## config.mk

```make
export PLATFORM = ihp-sg13g2
export DESIGN_NAME = intersectie_ctrl
export DESIGN_NICKNAME = d
export VERILOG_FILES = /design/src/rtl/semafor_pkg.sv /design/src/rtl/divFrecv.sv /design/src/rtl/intersectie_ctrl.sv
export SDC_FILE = /design/constraint.sdc
export NUM_CORES = 1
export LEC_CHECK = 0
export BUFFER_PORTS_ARGS = -buffer_cell sg13g2_buf_1
export CORE_MARGIN = 30
export CORE_UTILIZATION = 50
export DETAILED_ROUTE_END_ITERATION = 7
export PLACE_DENSITY = 0.76
export SYNTH_ARGS = -nofsm -noshare
export SYNTH_HDL_FRONTEND = slang
export SYNTH_HIERARCHICAL = 1
export SYNTH_SLANG_ARGS = --single-unit
```

## constraint.sdc

```tcl
create_clock -name clk -period 3.95 [get_ports clk]
set_input_delay 0.79 -clock clk [delete_from_list [all_inputs] [get_ports clk]]
set_output_delay 0.79 -clock clk [all_outputs]
set_load 0.01 [all_outputs]
```

## src/rtl/semafor_pkg.sv

```systemverilog
// Shared definitions for the intersection light controller: state encoding
// and the width of the seconds counter.
package semafor_pkg;

  localparam int SEC_W = 6;
  localparam logic [SEC_W-1:0] SEC_MAX = 6'd63;

  typedef enum logic [2:0] {
    S_VERDE     = 3'd0,
    S_GALBEN    = 3'd1,
    S_GARDA_IN  = 3'd2,
    S_PIETONI   = 3'd3,
    S_CLEAR     = 3'd4,
    S_GARDA_OUT = 3'd5
  } stare_t;

endpackage

```

## src/rtl/divFrecv.sv

```systemverilog
// Clock divider producing a one-cycle pulse every DIV_FACTOR_SEC enabled clocks;
// restart forces the count back to zero so a fresh second begins.
module divFrecv #(
  parameter int DIV_FACTOR_SEC = 10
) (
  input  logic clk,
  input  logic rst_n,
  input  logic enable,
  input  logic restart,
  output logic pulse_1_sec
);

  localparam int CW = (DIV_FACTOR_SEC > 1) ? $clog2(DIV_FACTOR_SEC) : 1;
  localparam logic [CW-1:0] LAST = CW'(DIV_FACTOR_SEC - 1);

  logic [CW-1:0] cnt;

  assign pulse_1_sec = enable && (cnt == LAST);

  always_ff @(posedge clk or negedge rst_n) begin
    if (!rst_n) begin
      cnt <= '0;
    end else if (restart) begin
      cnt <= '0;
    end else if (enable) begin
      cnt <= (cnt == LAST) ? '0 : cnt + 1'b1;
    end
  end

endmodule

```

## src/rtl/intersectie_ctrl.sv

```systemverilog
// Car/pedestrian intersection controller: green until a latched request and
// minimum green, then yellow, all-red guard, pedestrian phase, guard, green.
module intersectie_ctrl
  import semafor_pkg::*;
#(
  parameter int SECUNDE_VERDE_MIN = 10,
  parameter int SECUNDE_GALBEN    = 3,
  parameter int SECUNDE_GARDA     = 2,
  parameter int SECUNDE_TIMEOUT   = 30,
  parameter int DIV_FACTOR_SEC    = 10
) (
  input  logic       clk,
  input  logic       rst_n,
  input  logic       buton_pieton,
  input  logic       pieton_done,
  output logic       masini_verde,
  output logic       masini_galben,
  output logic       masini_rosu,
  output logic       pieton_enable,
  output logic       pieton_clear,
  output logic       cerere_activa,
  output logic       eroare,
  output logic [2:0] stare_dbg
);

  localparam logic [SEC_W-1:0] VERDE_S   = SEC_W'(SECUNDE_VERDE_MIN);
  localparam logic [SEC_W-1:0] GALBEN_S  = SEC_W'(SECUNDE_GALBEN);
  localparam logic [SEC_W-1:0] GARDA_S   = SEC_W'(SECUNDE_GARDA);
  localparam logic [SEC_W-1:0] TIMEOUT_S = SEC_W'(SECUNDE_TIMEOUT);

  stare_t             stare, stare_next;
  logic [SEC_W-1:0]   sec_cnt;
  logic               pulse_1_sec;
  logic               tranzitie;
  logic               timeout_hit;

  assign tranzitie = (stare_next != stare);
  assign stare_dbg = stare;

  divFrecv #(
    .DIV_FACTOR_SEC(DIV_FACTOR_SEC)
  ) DIV_FRECVENTA (
    .clk        (clk),
    .rst_n      (rst_n),
    .enable     (stare != S_CLEAR),
    .restart    (tranzitie),
    .pulse_1_sec(pulse_1_sec)
  );

  // Pedestrian link is a level handshake: pieton_enable stays high for the whole
  // walk phase, pieton_done is honoured on any edge it is high in that phase,
  // and pieton_clear pulses once afterwards to return the sequencer to idle.
  always_comb begin
    stare_next  = stare;
    timeout_hit = 1'b0;
    case (stare)
      S_VERDE:     if (sec_cnt >= VERDE_S && cerere_activa) stare_next = S_GALBEN;
      S_GALBEN:    if (sec_cnt == GALBEN_S) stare_next = S_GARDA_IN;
      S_GARDA_IN:  if (sec_cnt == GARDA_S) stare_next = S_PIETONI;
      S_PIETONI: begin
        if (pieton_done) begin
          stare_next = S_CLEAR;
        end else if (sec_cnt == TIMEOUT_S) begin
          stare_next  = S_CLEAR;
          timeout_hit = 1'b1;
        end
      end
      S_CLEAR:     stare_next = S_GARDA_OUT;
      S_GARDA_OUT: if (sec_cnt == GARDA_S) stare_next = S_VERDE;
      default:     stare_next = S_GARDA_OUT;
    endcase
  end

  always_ff @(posedge clk or negedge rst_n) begin
    if (!rst_n) begin
      stare         <= S_GARDA_OUT;
      sec_cnt       <= '0;
      cerere_activa <= 1'b0;
      eroare        <= 1'b0;
      masini_verde  <= 1'b0;
      masini_galben <= 1'b0;
      masini_rosu   <= 1'b1;
      pieton_enable <= 1'b0;
      pieton_clear  <= 1'b0;
    end else begin
      stare <= stare_next;
      if (tranzitie) begin
        sec_cnt <= '0;
      end else if (pulse_1_sec && sec_cnt != SEC_MAX) begin
        sec_cnt <= sec_cnt + 1'b1;
      end
      // Entering the walk phase consumes the request and beats a same-edge press.
      if (stare_next == S_PIETONI && stare != S_PIETONI) begin
        cerere_activa <= 1'b0;
      end else if (buton_pieton && stare != S_PIETONI) begin
        cerere_activa <= 1'b1;
      end
      eroare        <= eroare | timeout_hit;
      // Lights are registered copies of the decode of the state being entered.
      masini_verde  <= (stare_next == S_VERDE);
      masini_galben <= (stare_next == S_GALBEN);
      masini_rosu   <= (stare_next != S_VERDE) && (stare_next != S_GALBEN);
      pieton_enable <= (stare_next == S_PIETONI);
      pieton_clear  <= (stare_next == S_CLEAR);
    end
  end

endmodule

```

==> summary.md, run 1 <==
| Metric | Value |
|---|---|
| Status | complete, no violations |
| Fillers | 209 |
| Layer with the highest usage | Metal2 |
| PwrDens | between 200 and 250 nW/um^2 |
| Antenna cells | 0 |
| Detailed Routing Iterations Pass 1 | 4 |
| GR Util Metal4 | 0% |
| Worst relative slew slack | about 87% |
| CTS tree | done |
| Startpoint Class | flop |
| Hold-fix buffers, CTS | 0 |
| Placer Congestion | ~0.49 |
| Yosys cell types | 29 |
| Fin cells | roughly 150 |
| Top_reg_cell synth | dfrbpq_1 |
| Simple-gate share of the synthesized area | 29.44% |
| CP max FO | 8 |
| Iteration-0 DRC Markers | 78 |
| # placed instances | approximately 150 |
| # IOs | 14 |
| PnR worst setup slack | between 2000 and 2500 ps |
| Max frequency | 618.6 MHz |
| DR DRC count | 0 |
| Area grow syn2layout | 7.118% |
| H-tree depth | 2 |
| Top cells by area, synth | dfrbpq_1 47%, o21ai_1 5.7%, nor2_1 4.9% |
| Count of pins over their slew limit | 0 |
| Number of global-route vias before repair | between 900 and 1000 |
| CTS root buffer | buf_2 |
| Total gr overflow | 0 |
| Placed standard-cell area | between 2000 and 2500 um^2 |
| Syn Inst Count | between 100 and 150 |
| Largest family of logic cells by synthesized area | simple AND/OR/NAND/NOR gates |
| Share of cells above drive strength 1 | between 6 and 7% |
| Fin crit share | around 41% |
| Seq/Total Area, Yosys | 47.45% |
| GR Util Metal3 | 4.702% |
| Routed len/inst | 22.95 um |
| GRT Metal2 Usage | 9.046% |
| Place WS | 2181 ps |
| Final WL | 3.535 mm |
| Antenna viol nets, final | 0 |
| Area leader, netlist | dfrbpq_1 |
| Nets | 160 |
| Port buffer count | 13 |
| Setup Buffers After CTS | 0 |
| Xor and xnor area share after synthesis | between 1 and 1.5% |
| Final setup violation count | 0 |
| Worst Path Required | just over 4000 ps |
| First-pass GRT wire length | ~5.7 mm |
| Skew final | between 6 and 7 ps |
| Multi-input gate area | a little over 1000 um^2 |
| Syn Area/Cell | around 15 um^2 |
| Vias per cell | 6.519 |
| RSZ-0062 raised after global routing | false |
| Post-synthesis mux area share | about 3.5% |
| GRT Util Overall | approximately 3.3% |
| Die Wd | around 120 um |
| Core ar. | between 3000 and 4000 um^2 |
| Yosys top cell area share | between 40% and 50% |
| Max-fanout violation count | 0 |
| Synthesis-stage register bit count | 20 |
| Final hold vios | 0 |
| Pin count of the biggest net entering global routing | 9 |
| Max-cap violation count | 0 |
| CTS Buf Count | 5 |
| Max VDD drop | approximately 1.3 mV |
| Crit path DAT | about 1700 ps |
| Tapcell Cnt | 0 |
| PostCTS Resize Cnt | 0 |
| CTS Sinks | 20 |
| Commonest cells in the netlist | 20 x dfrbpq_1, 14 x nor2_1, 13 x o21ai_1 |
| Clk pin slew, worst setup/hold paths | approximately 60 ps |
| Crit end category | flop |
| Die Height | 124.3 um |
| Post-Syn Nets | 138 |
| FF+latch area | a little under 1000 um^2 |
| Worst min-delay path class | reg2reg |
| Total negative setup slack | 0 ps |
| Post-synthesis compound-gate area fraction | approximately 15% |
| Slew @ Worst Pin | approximately 340 ps |
| Hpwl dp | approximately 2.8 mm |
| Post-route minimum period | about 1600 ps |
| Pleak | around 110 nW |
| Via count | 1004 |
| Clock buffer depth | 2 |
| Ys Warns | 4 |
| Synth Cell Area | 2065 um^2 |
| Count leader, synth | dfrbpq_1 |
| Final Power | around 0.51 mW |
| Worst-skew pair later-pin latency | approximately 190 ps |
| Core Rows | 16 |
| DIE AREA | between 15000 and 20000 um^2 |
| Antenna violations before repair | 0 |
| Fin area | ~2200 um^2 |
| Starting density of the core | ~53% |
| Crit path kind | reg2reg |
## worst paths after layout
check	slack, ps	startpoint	cells after the start	to
worst min register to register	320	eroare	1	eroare
worst min-delay path	320	eroare	1	eroare
max in group asynchronous	2740	rst_n	2	masini_galben
worst max-delay path	2330	stare_dbg[2]	10	sec_cnt[3]
worst max register to register	2330	stare_dbg[2]	10	sec_cnt[3]
min in group asynchronous	920	rst_n	1	sec_cnt[1]
## layer usage
metal   vias up  wire (um)
Metal5        -          0
Metal4        0        100
Metal3       27       1456
Metal2      459       1978
Metal1      518          -
## kinds of logic after synthesis
logic type                count (synthesis)
xor gates and xnor gates                  2
and+or+nand+nor                          67
DFF                                      20
buffers and inverters                    11
AOI/OAI and AO/OA                        30
muxes                                     4
## where the power goes
group	internal (mW)	switching [mW]	total (mW)
Clock	0.0251	0.0405	0.0657
Sequential	0.314	0.0215	0.335
Combinational	0.0509	0.0565	0.107
## cell usage in the layout (no fill, tap or decap)
master / n
a21o_1: 5
a21oi_1: 8
a21oi_2: 1
a221oi_1: 1
a22oi_1: 2
and2_1: 6
and3_1: 1
and4_1: 1
buf_1: 17
buf_2: 5
dfrbpq_1: 20
inv_1: 9
mux2_1: 4
nand2_1: 9
nand2_2: 1
nand2b_1: 4
nand3_1: 6
nand3b_1: 2
nand4_1: 3
nor2_1: 14
nor2_2: 2
nor2b_1: 4
nor2b_2: 1
nor3_1: 8
o21ai_1: 13
or2_1: 2
or3_1: 3
xnor2_1: 1
xor2_1: 1
## per-stage QoR
| stage | hold slack [ps] | utilization (%) |
|---|---|---|
| 2_1_floorplan | 295.5 | - |
| 3_3_place_gp | 292.5 | 56.11 |
| 5_1_grt | 333.1 | 57.28 |
| 3_5_place_dp | 296.7 | 56.11 |
| 6_report | 315.5 | 57.28 |
| 4_1_cts | 320.9 | 57.28 |
## layout make-up
| class | instances | area share [%] |
|---|---|---|
| Clock buffer | 5 | 2.051 |
| Inverter | 9 | 2.215 |
| Multi-Input combinational cell | 103 | 45.86 |
| Sequential cell | 20 | 44.30 |
| Timing Repair Buffer | 17 | 5.578 |
## critical path, stage by stage, from the launching register on
cell	delay, ps
dfrbpq_1	270
inv_1	110
nand3_1	140
and2_1	140
nand2_1	60
nor2_1	130
and4_1	260
nand3_1	110
o21ai_1	90
nor2_1	70
a21o_1	140
## flip-flops by register name, indices dropped and copies added (netlist names)
signal	cells
sec_cnt	6
DIV_FRECVENTA/cnt	4
stare_dbg	3
cerere_activa	1
eroare	1
masini_galben	1
masini_rosu	1
masini_verde	1
pieton_clear	1
pieton_enable	1
Note: power is estimated with default switching activity, not from simulation.
==> run 2, diff against run 1 <==
--- a/config.mk
+++ b/config.mk
@@ -9,7 +9,7 @@
 export CORE_MARGIN = 30
 export CORE_UTILIZATION = 50
 export DETAILED_ROUTE_END_ITERATION = 7
-export PLACE_DENSITY = 0.76
+export PLACE_DENSITY = 0.79
 export SYNTH_ARGS = -nofsm -noshare
 export SYNTH_HDL_FRONTEND = slang
 export SYNTH_HIERARCHICAL = 1
==> constraint.sdc (replaced) <==
create_clock -name clk -period 1.41 [get_ports clk]
set_input_delay 0.282 -clock clk [delete_from_list [all_inputs] [get_ports clk]]
set_output_delay 0.282 -clock clk [all_outputs]
set_load 0.01 [all_outputs]
==> summary.md, run 2 (synthesis results as in run 1) <==
| Metric | Value |
|---|---|
| Status | complete, no violations |
| Crit path DAT | 1370 ps (-330 ps) |
| RSZ-0062 raised after global routing | false |
| Reg-to-Reg End | DIV_FRECVENTA/cnt[3] |
| Hold-fix buffers, CTS | 0 (unchanged) |
| Die Height | 124.3 um (unchanged) |
| Max VDD drop | 2.495 mV (+87%) |
| Hpwl dp | 3.043 mm (+7.9%) |
| Worst min-delay path class | in2reg |
| Detailed Routing Iterations Pass 1 | 4 (unchanged) |
| Slew @ Worst Pin | 225.6 ps (-111.3 ps) |
| CTS Buf Count | 5 (unchanged) |
| Clk pin slew, worst setup/hold paths | 60 ps (about the same) |
| Routed len/inst | 22.59 um (-1.6%) |
| Slowest stage delay, CP | 240 ps (-30 ps) |
| Antenna viol nets, final | 0 (unchanged) |
| # placed instances | 159 (+6.7%) |
| Final setup violation count | 0 (unchanged) |
| Total gr overflow | 0 (unchanged) |
| Largest Register | sec_cnt |
| Placed standard-cell area | 2239 um^2 (+3.4%) |
| CTS Sinks | 20 (unchanged) |
| Max-fanout violation count | 0 (unchanged) |
| # IOs | 14 (unchanged) |
| Max-cap violation count | 0 (unchanged) |
| PwrDens | 624.7 nW/um^2 (+170%) |
| Commonest non-fill, non-tap cells in the layout | 28 x buf_1, 15 x dfrbpq_1, 14 x nor2_1, 13 x o21ai_1 |
| CP max FO | 8 (unchanged) |
| DR DRC count | 0 (unchanged) |
| Antenna violations before repair | 0 (unchanged) |
| Iteration-0 DRC Markers | 70 (-10%) |
| GRT Util Overall | 3.506% (+0.19 points) |
| R2R cell count | 8 (-2) |
| Post-route minimum period | 1309 ps (-307.3 ps) |
| CP startpoint | sec_cnt[3] |
| Critical path's slowest cell | dfrbpq_2 |
| Fin crit share | 92.86% (+52 points) |
| Via count | 1036 (+3.2%) |
| CTS root buffer | buf_2 |
| Nets | 173 (+8.1%) |
| Final hold vios | 0 (unchanged) |
| DIE AREA | 15440 um^2 (unchanged) |
| Fin cells | 167 (+8.4%) |
| Max reg flops | 6 (unchanged) |
| Final Power | 1.454 mW (+190%) |
| Crit end category | flop |
| Crit path kind | reg2reg |
| Starting density of the core | 53.48% (unchanged) |
| Antenna cells | 0 (unchanged) |
| Startpoint Class | flop |
| H-tree depth | 2 (unchanged) |
| Area grow syn2layout | 12.74% |
| Critical-path cell list | nand3_1 -> or3_1 -> a21oi_1 -> or3_1 -> mux2_2 -> nor2b_1 -> o21ai_1 -> o21ai_1 |
| Total negative setup slack | 0 ps (unchanged) |
| Pleak | 105.0 nW (-6.4%) |
| Fin area | 2328 um^2 (+5.3%) |
| Die Wd | 124.3 um (unchanged) |
| Worst setup path end | DIV_FRECVENTA/cnt[3] |
| Port buffer count | 13 (unchanged) |
| CTS tree | done |
| First-pass GRT wire length | 6.163 mm (+7.7%) |
| Core Rows | 16 (unchanged) |
| Commonest non-fill, non-tap cell in the layout | buf_1 |
| Pin count of the biggest net entering global routing | 9 (unchanged) |
| Worst relative slew slack | 91.00% (+4.4 points) |
| Flop2flop setup slack | 100 ps (-2230 ps) |
| Tapcell Cnt | 0 (unchanged) |
| Clock buffer depth | 2 (unchanged) |
| Placer Congestion | 0.4928 (-0.26%) |
| Hold path depth | 3 (+2) |
| Number of global-route vias before repair | 1041 (+8.9%) |
| Share of cells above drive strength 1 | 12.57% (+6.1 points) |
| Max frequency | 763.8 MHz (+23%) |
| Vias per cell | 6.204 (-4.8%) |
| Worst Path Required | 1470 ps (-2570 ps) |
| Start of the worst register-to-register path | sec_cnt[3] |
| Hold slack | 274.4 ps (-41.09 ps) |
| Count of pins over their slew limit | 0 (unchanged) |
| Final WL | 3.772 mm (+6.7%) |
| Core ar. | 3861 um^2 (unchanged) |
| Worst-skew pair later-pin latency | 190 ps (about the same) |
| Skew final | 6.546 ps (+0.5177 ps) |
[run 2: cell types whose count changed in the layout (fill, tap and decap cells not counted), moves of 2 or more]
cell      before  now
dfrbpq_1      20   15
buf_2          5    7
dfrbpq_2       0    5
buf_1         17   28
[run 2: through the flow]
step                      worst slack, ps  util [%]
after global routing                2.343     60.29
final                               100.7     60.29
after CTS                           23.42     59.16
after floorplan                     13.93         -
after detailed placement            51.93     57.99
after global placement              99.00     57.99
[run 2: how the worst min path moves through the flow]
stage / startpoint / endpoint / slack [ps]
3_5_place_dp: cerere_activa / cerere_activa / 290
2_1_floorplan: cerere_activa / cerere_activa / 300
3_3_place_gp: cerere_activa / cerere_activa / 290
6_report: buton_pieton / cerere_activa / 270
4_1_cts: buton_pieton / cerere_activa / 270
5_1_grt: buton_pieton / cerere_activa / 260
[run 2: where the power goes]
group / switching (mW) / internal [mW]
Clock: 0.115 / 0.0706
Sequential: 0.0522 / 0.880
Combinational: 0.180 / 0.157
Total: 0.347 / 1.11
[run 2: timing repair]
item                       CTS  global route
setup buffers                0             3
setup endpoints to repair    0             6
gates resized for setup      0            11
[run 2: cell type report]
cell class,instances,area (um^2)
inverter,9,50.80
fill,215,1533
multi-input combinational,103,1022
timing repair buffer,30,221.4
sequential,20,988.8
clock buffer,5,45.36
[run 2: critical path: cells and delay by family, from the launching register on]
| family | cells | cell delay [ps] |
|---|---|---|
| muxes | 1 | 210 |
| and+or+nand+nor | 4 | 520 |
| AOI/OAI and AO/OA | 3 | 220 |
| DFF | 1 | 240 |
[run 2: per-layer routing]
metal,vias to the layer above,wire [um],part of all wire (%),track usage [%]
Metal1,546,-,-,-
Metal2,462,2064,55,9.163
Metal3,28,1580,42,5.296
Metal4,0,127,3.4,0
Metal5,-,0,0,0
==> run 3, diff against run 2 <==
--- a/config.mk
+++ b/config.mk
@@ -5,11 +5,12 @@
 export SDC_FILE = /design/constraint.sdc
 export NUM_CORES = 1
 export LEC_CHECK = 0
+export ABC_AREA = 1
 export BUFFER_PORTS_ARGS = -buffer_cell sg13g2_buf_1
-export CORE_MARGIN = 30
-export CORE_UTILIZATION = 50
+export CORE_AREA = 30 30 93 96
 export DETAILED_ROUTE_END_ITERATION = 7
-export PLACE_DENSITY = 0.79
+export DIE_AREA = 0 0 123 126
+export PLACE_DENSITY = 0.77
 export SYNTH_ARGS = -nofsm -noshare
 export SYNTH_HDL_FRONTEND = slang
 export SYNTH_HIERARCHICAL = 1
==> summary.md, run 3 <==
| Metric | Value |
|---|---|
| Syn Area/Cell | 14.90 um^2 (-3.3%) |
| Count leader, synth | nand2_1 |
| Area leader, netlist | dfrbpq_1 |
| Starting density of the core | 46.83% (-6.6 points) |
| Clk pwr share | 20.0% (+7.3 points) |
| Ys Warns | 4 (unchanged) |
| Max VDD drop | 2.327 mV (-6.7%) |
| Max reg flops | 6 (unchanged) |
| Worst Path Required | 1480 ps (about the same) |
| Multi-input gate area | 858.2 um^2 (-16%) |
| Slowest stage delay, CP | 210 ps (-30 ps) |
| Post-Syn Nets | 130 (-5.8%) |
| Detailed Routing Iterations Pass 1 | 4 (unchanged) |
| Fin cells | 165 (-1.2%) |
| CP max FO | 4 (-4) |
| Slew @ Worst Pin | 234.7 ps (+9.140 ps) |
| Final hold vios | 0 (unchanged) |
| Hpwl dp | 2.672 mm (-12%) |
| Startpoint Class | flop |
| Critical path's slowest cell | dfrbpq_1 |
| Port buffer count | 13 (unchanged) |
| Largest Register | sec_cnt |
| Worst min-delay path class | reg2reg |
| Seq/Total Area, Yosys | 52.17% (+4.7 points) |
| Iteration-0 DRC Markers | 64 (-8.6%) |
| Crit end category | flop |
| Via count | 971 (-6.3%) |
| Placer Congestion | 0.4833 (-1.9%) |
| Final Power | 0.9260 mW (-36%) |
| Yosys cell types | 22 (-24%) |
| Max-cap violation count | 0 (unchanged) |
| Top cells by area, synth | dfrbpq_1 52%, nand2_1 8.9%, nor3_1 5.8% |
| Share of cells above drive strength 1 | 26.06% (+13 points) |
| Area grow syn2layout | 19.90% |
| First-pass GRT wire length | 5.378 mm (-13%) |
| Post-route minimum period | 1397 ps (+88.11 ps) |
| Fin crit share | 99.10% (+6.2 points) |
| # placed instances | 151 (-5.0%) |
| RSZ-0062 raised after global routing | true |
| Int Pwr | 0.8026 mW (-28%) |
| Part of the power in combinational logic | 1.1% (-22 points) |
| Pleak | 120.7 nW (+15%) |
| # IOs | 14 (unchanged) |
| Total gr overflow | 0 (unchanged) |
| DR DRC count | 0 (unchanged) |
| Flop2flop setup slack | 10 ps (-90 ps) |
| Die Wd | 123 um (-1.0%) |
| Count of pins over their slew limit | 0 (unchanged) |
| Synthesis-stage register bit count | 20 (unchanged) |
| Cell mode on critical path | nand2_1 |
| GRT Util Overall | 3.112% (-0.39 points) |
| PwrDens | 411.3 nW/um^2 (-34%) |
| Core ar. | 4010 um^2 (+3.9%) |
| Seq pwr share | 78.8% (+15 points) |
| Synth Cell Area | 1878 um^2 (-9.1%) |
| FF+latch area | 990.7 um^2 (+0.18%) |
| Yosys top cell area share | 52.17% (+4.7 points) |
| Top_reg_cell synth | dfrbpq_1 |
| Commonest non-fill, non-tap cells in the layout | 34 x buf_1, 16 x nand2_1, 14 x dfrbpq_1, 13 x nand2_2, 13 x inv_1 |
| Routed len/inst | 21.44 um (-5.1%) |
| Number of global-route vias before repair | 937 (-10%) |
| Clock buffer depth | 2 (unchanged) |
| Worst-skew pair later-pin latency | 190 ps (about the same) |
| CTS Buf Count | 5 (unchanged) |
| Skew final | 8.301 ps (+1.756 ps) |
| Syn Inst Count | 126 (-6.0%) |
| Crit path kind | reg2reg |
| Critical-path cell list | inv_1 -> nor3_1 -> nand2_1 -> nand2_1 -> nor2_2 -> nand2_2 -> nand2_1 -> nand2_2 -> or2_1 -> nor2_2 -> o21ai_1 -> nand2_1 -> nor2b_1 |
| Antenna violations before repair | 0 (unchanged) |
| Die Height | 126 um (+1.4%) |
| Tapcell Cnt | 0 (unchanged) |
| Switching part of the total | 13.31% (-11 points) |
| Pin count of the biggest net entering global routing | 9 (unchanged) |
| Final setup violation count | 0 (unchanged) |
| NetSw | 0.1233 mW (-64%) |
| Commonest non-fill, non-tap cell in the layout | buf_1 |
| CTS tree | done |
| Clk pin slew, worst setup/hold paths | 60 ps (about the same) |
| Fillers | 226 (+5.1%) |
| DIE AREA | 15500 um^2 (+0.37%) |
| Final WL | 3.537 mm (-6.2%) |
| Antenna cells | 0 (unchanged) |
| CTS root buffer | buf_2 |
| Crit path DAT | 1470 ps (+100 ps) |
| Status | complete, no violations |
| Vias per cell | 5.885 (-5.1%) |
| Commonest cells in the netlist | 23 x nand2_1, 20 x dfrbpq_1, 15 x inv_1 |
| H-tree depth | 2 (unchanged) |
| Worst relative slew slack | 90.64% (-0.36 points) |
| CTS Sinks | 20 (unchanged) |
| Core Rows | 17 (+1) |
| Max-fanout violation count | 0 (unchanged) |
| Max frequency | 715.6 MHz (-6.3%) |
| Nets | 171 (-1.2%) |
| Antenna viol nets, final | 0 (unchanged) |
run 3: final timing paths:
check / end / startpoint / cells past startpoint
max: DIV_FRECVENTA/cnt[1] / stare_dbg[2] / 13
min: eroare / eroare / 1
max reg2reg: DIV_FRECVENTA/cnt[1] / stare_dbg[2] / 13
min reg2reg: eroare / eroare / 1
max in group asynchronous: eroare / rst_n / 2
min in group asynchronous: DIV_FRECVENTA/cnt[2] / rst_n / 1
run 3: cell families (layout without fill, tap and decap cells):
logic type / count (synthesis) / count (layout) / share of synthesized area (%)
compound gates: 9 / 9 / 4.541
xor+xnor: 3 / 3 / 2.319
buf+inv: 18 / 57 / 5.700
simple gates: 76 / 76 / 35.27
flops: 20 / 20 / 52.17
run 3: layout make-up:
type                    count  area share [%]
clock buffers               5           2.015
inverters                  18           4.915
multi-input cells          88           38.11
flip-flops and latches     20           44.00
repair buffers             34           10.96
run 3: worst max-delay path, delay by kind of cell, from the launching register on:
| kind | cells | cell delay [ps] |
|---|---|---|
| compound gates | 1 | 130 |
| buf+inv | 1 | 90 |
| flops | 1 | 210 |
| simple gates | 11 | 850 |
run 3: power by group through the flow:
stage	Sequential (mW)	Combinational (mW)	Clock, mW
floorplan	0.740	0.000283	0
CTS	0.729	0.0106	0.189
global placement	0.740	0.0101	0
finish	0.730	0.0105	0.186
global route	0.728	0.0115	0.211
detailed placement	0.740	0.0105	0
run 3: stage by stage:
| stage | hold WS [ps] | cell area (um^2) | util, % | setup WS [ps] | setup TNS [ps] |
|---|---|---|---|---|---|
| floorplan | 289.0 | 1878 | - | 32.18 | 0 |
| global placement | 273.6 | 2059 | 51.36 | 29.75 | 0 |
| detailed placement | 277.4 | 2059 | 51.36 | 16.21 | 0 |
| CTS | 294.2 | 2105 | 52.49 | 9.884 | 0 |
| global route | 304.9 | 2252 | 56.15 | -65.54 | -162.1 |
| finish | 288.7 | 2252 | 56.15 | 12.63 | 0 |
run 3: layer usage:
metal	part of all wire, %	wire length [um]	vias to the layer above	global-route usage (%)
Metal5	0	0	-	0
Metal4	4.1	145	0	0
Metal1	-	-	494	-
Metal3	39	1387	32	4.638
Metal2	57	2004	445	8.276
run 3: what timing repair did:
action | CTS | global route
hold buffers | 0 | 0
setup endpoints to repair | 0 | 5
gates resized for setup | 0 | 24
setup buffers | 0 | 9
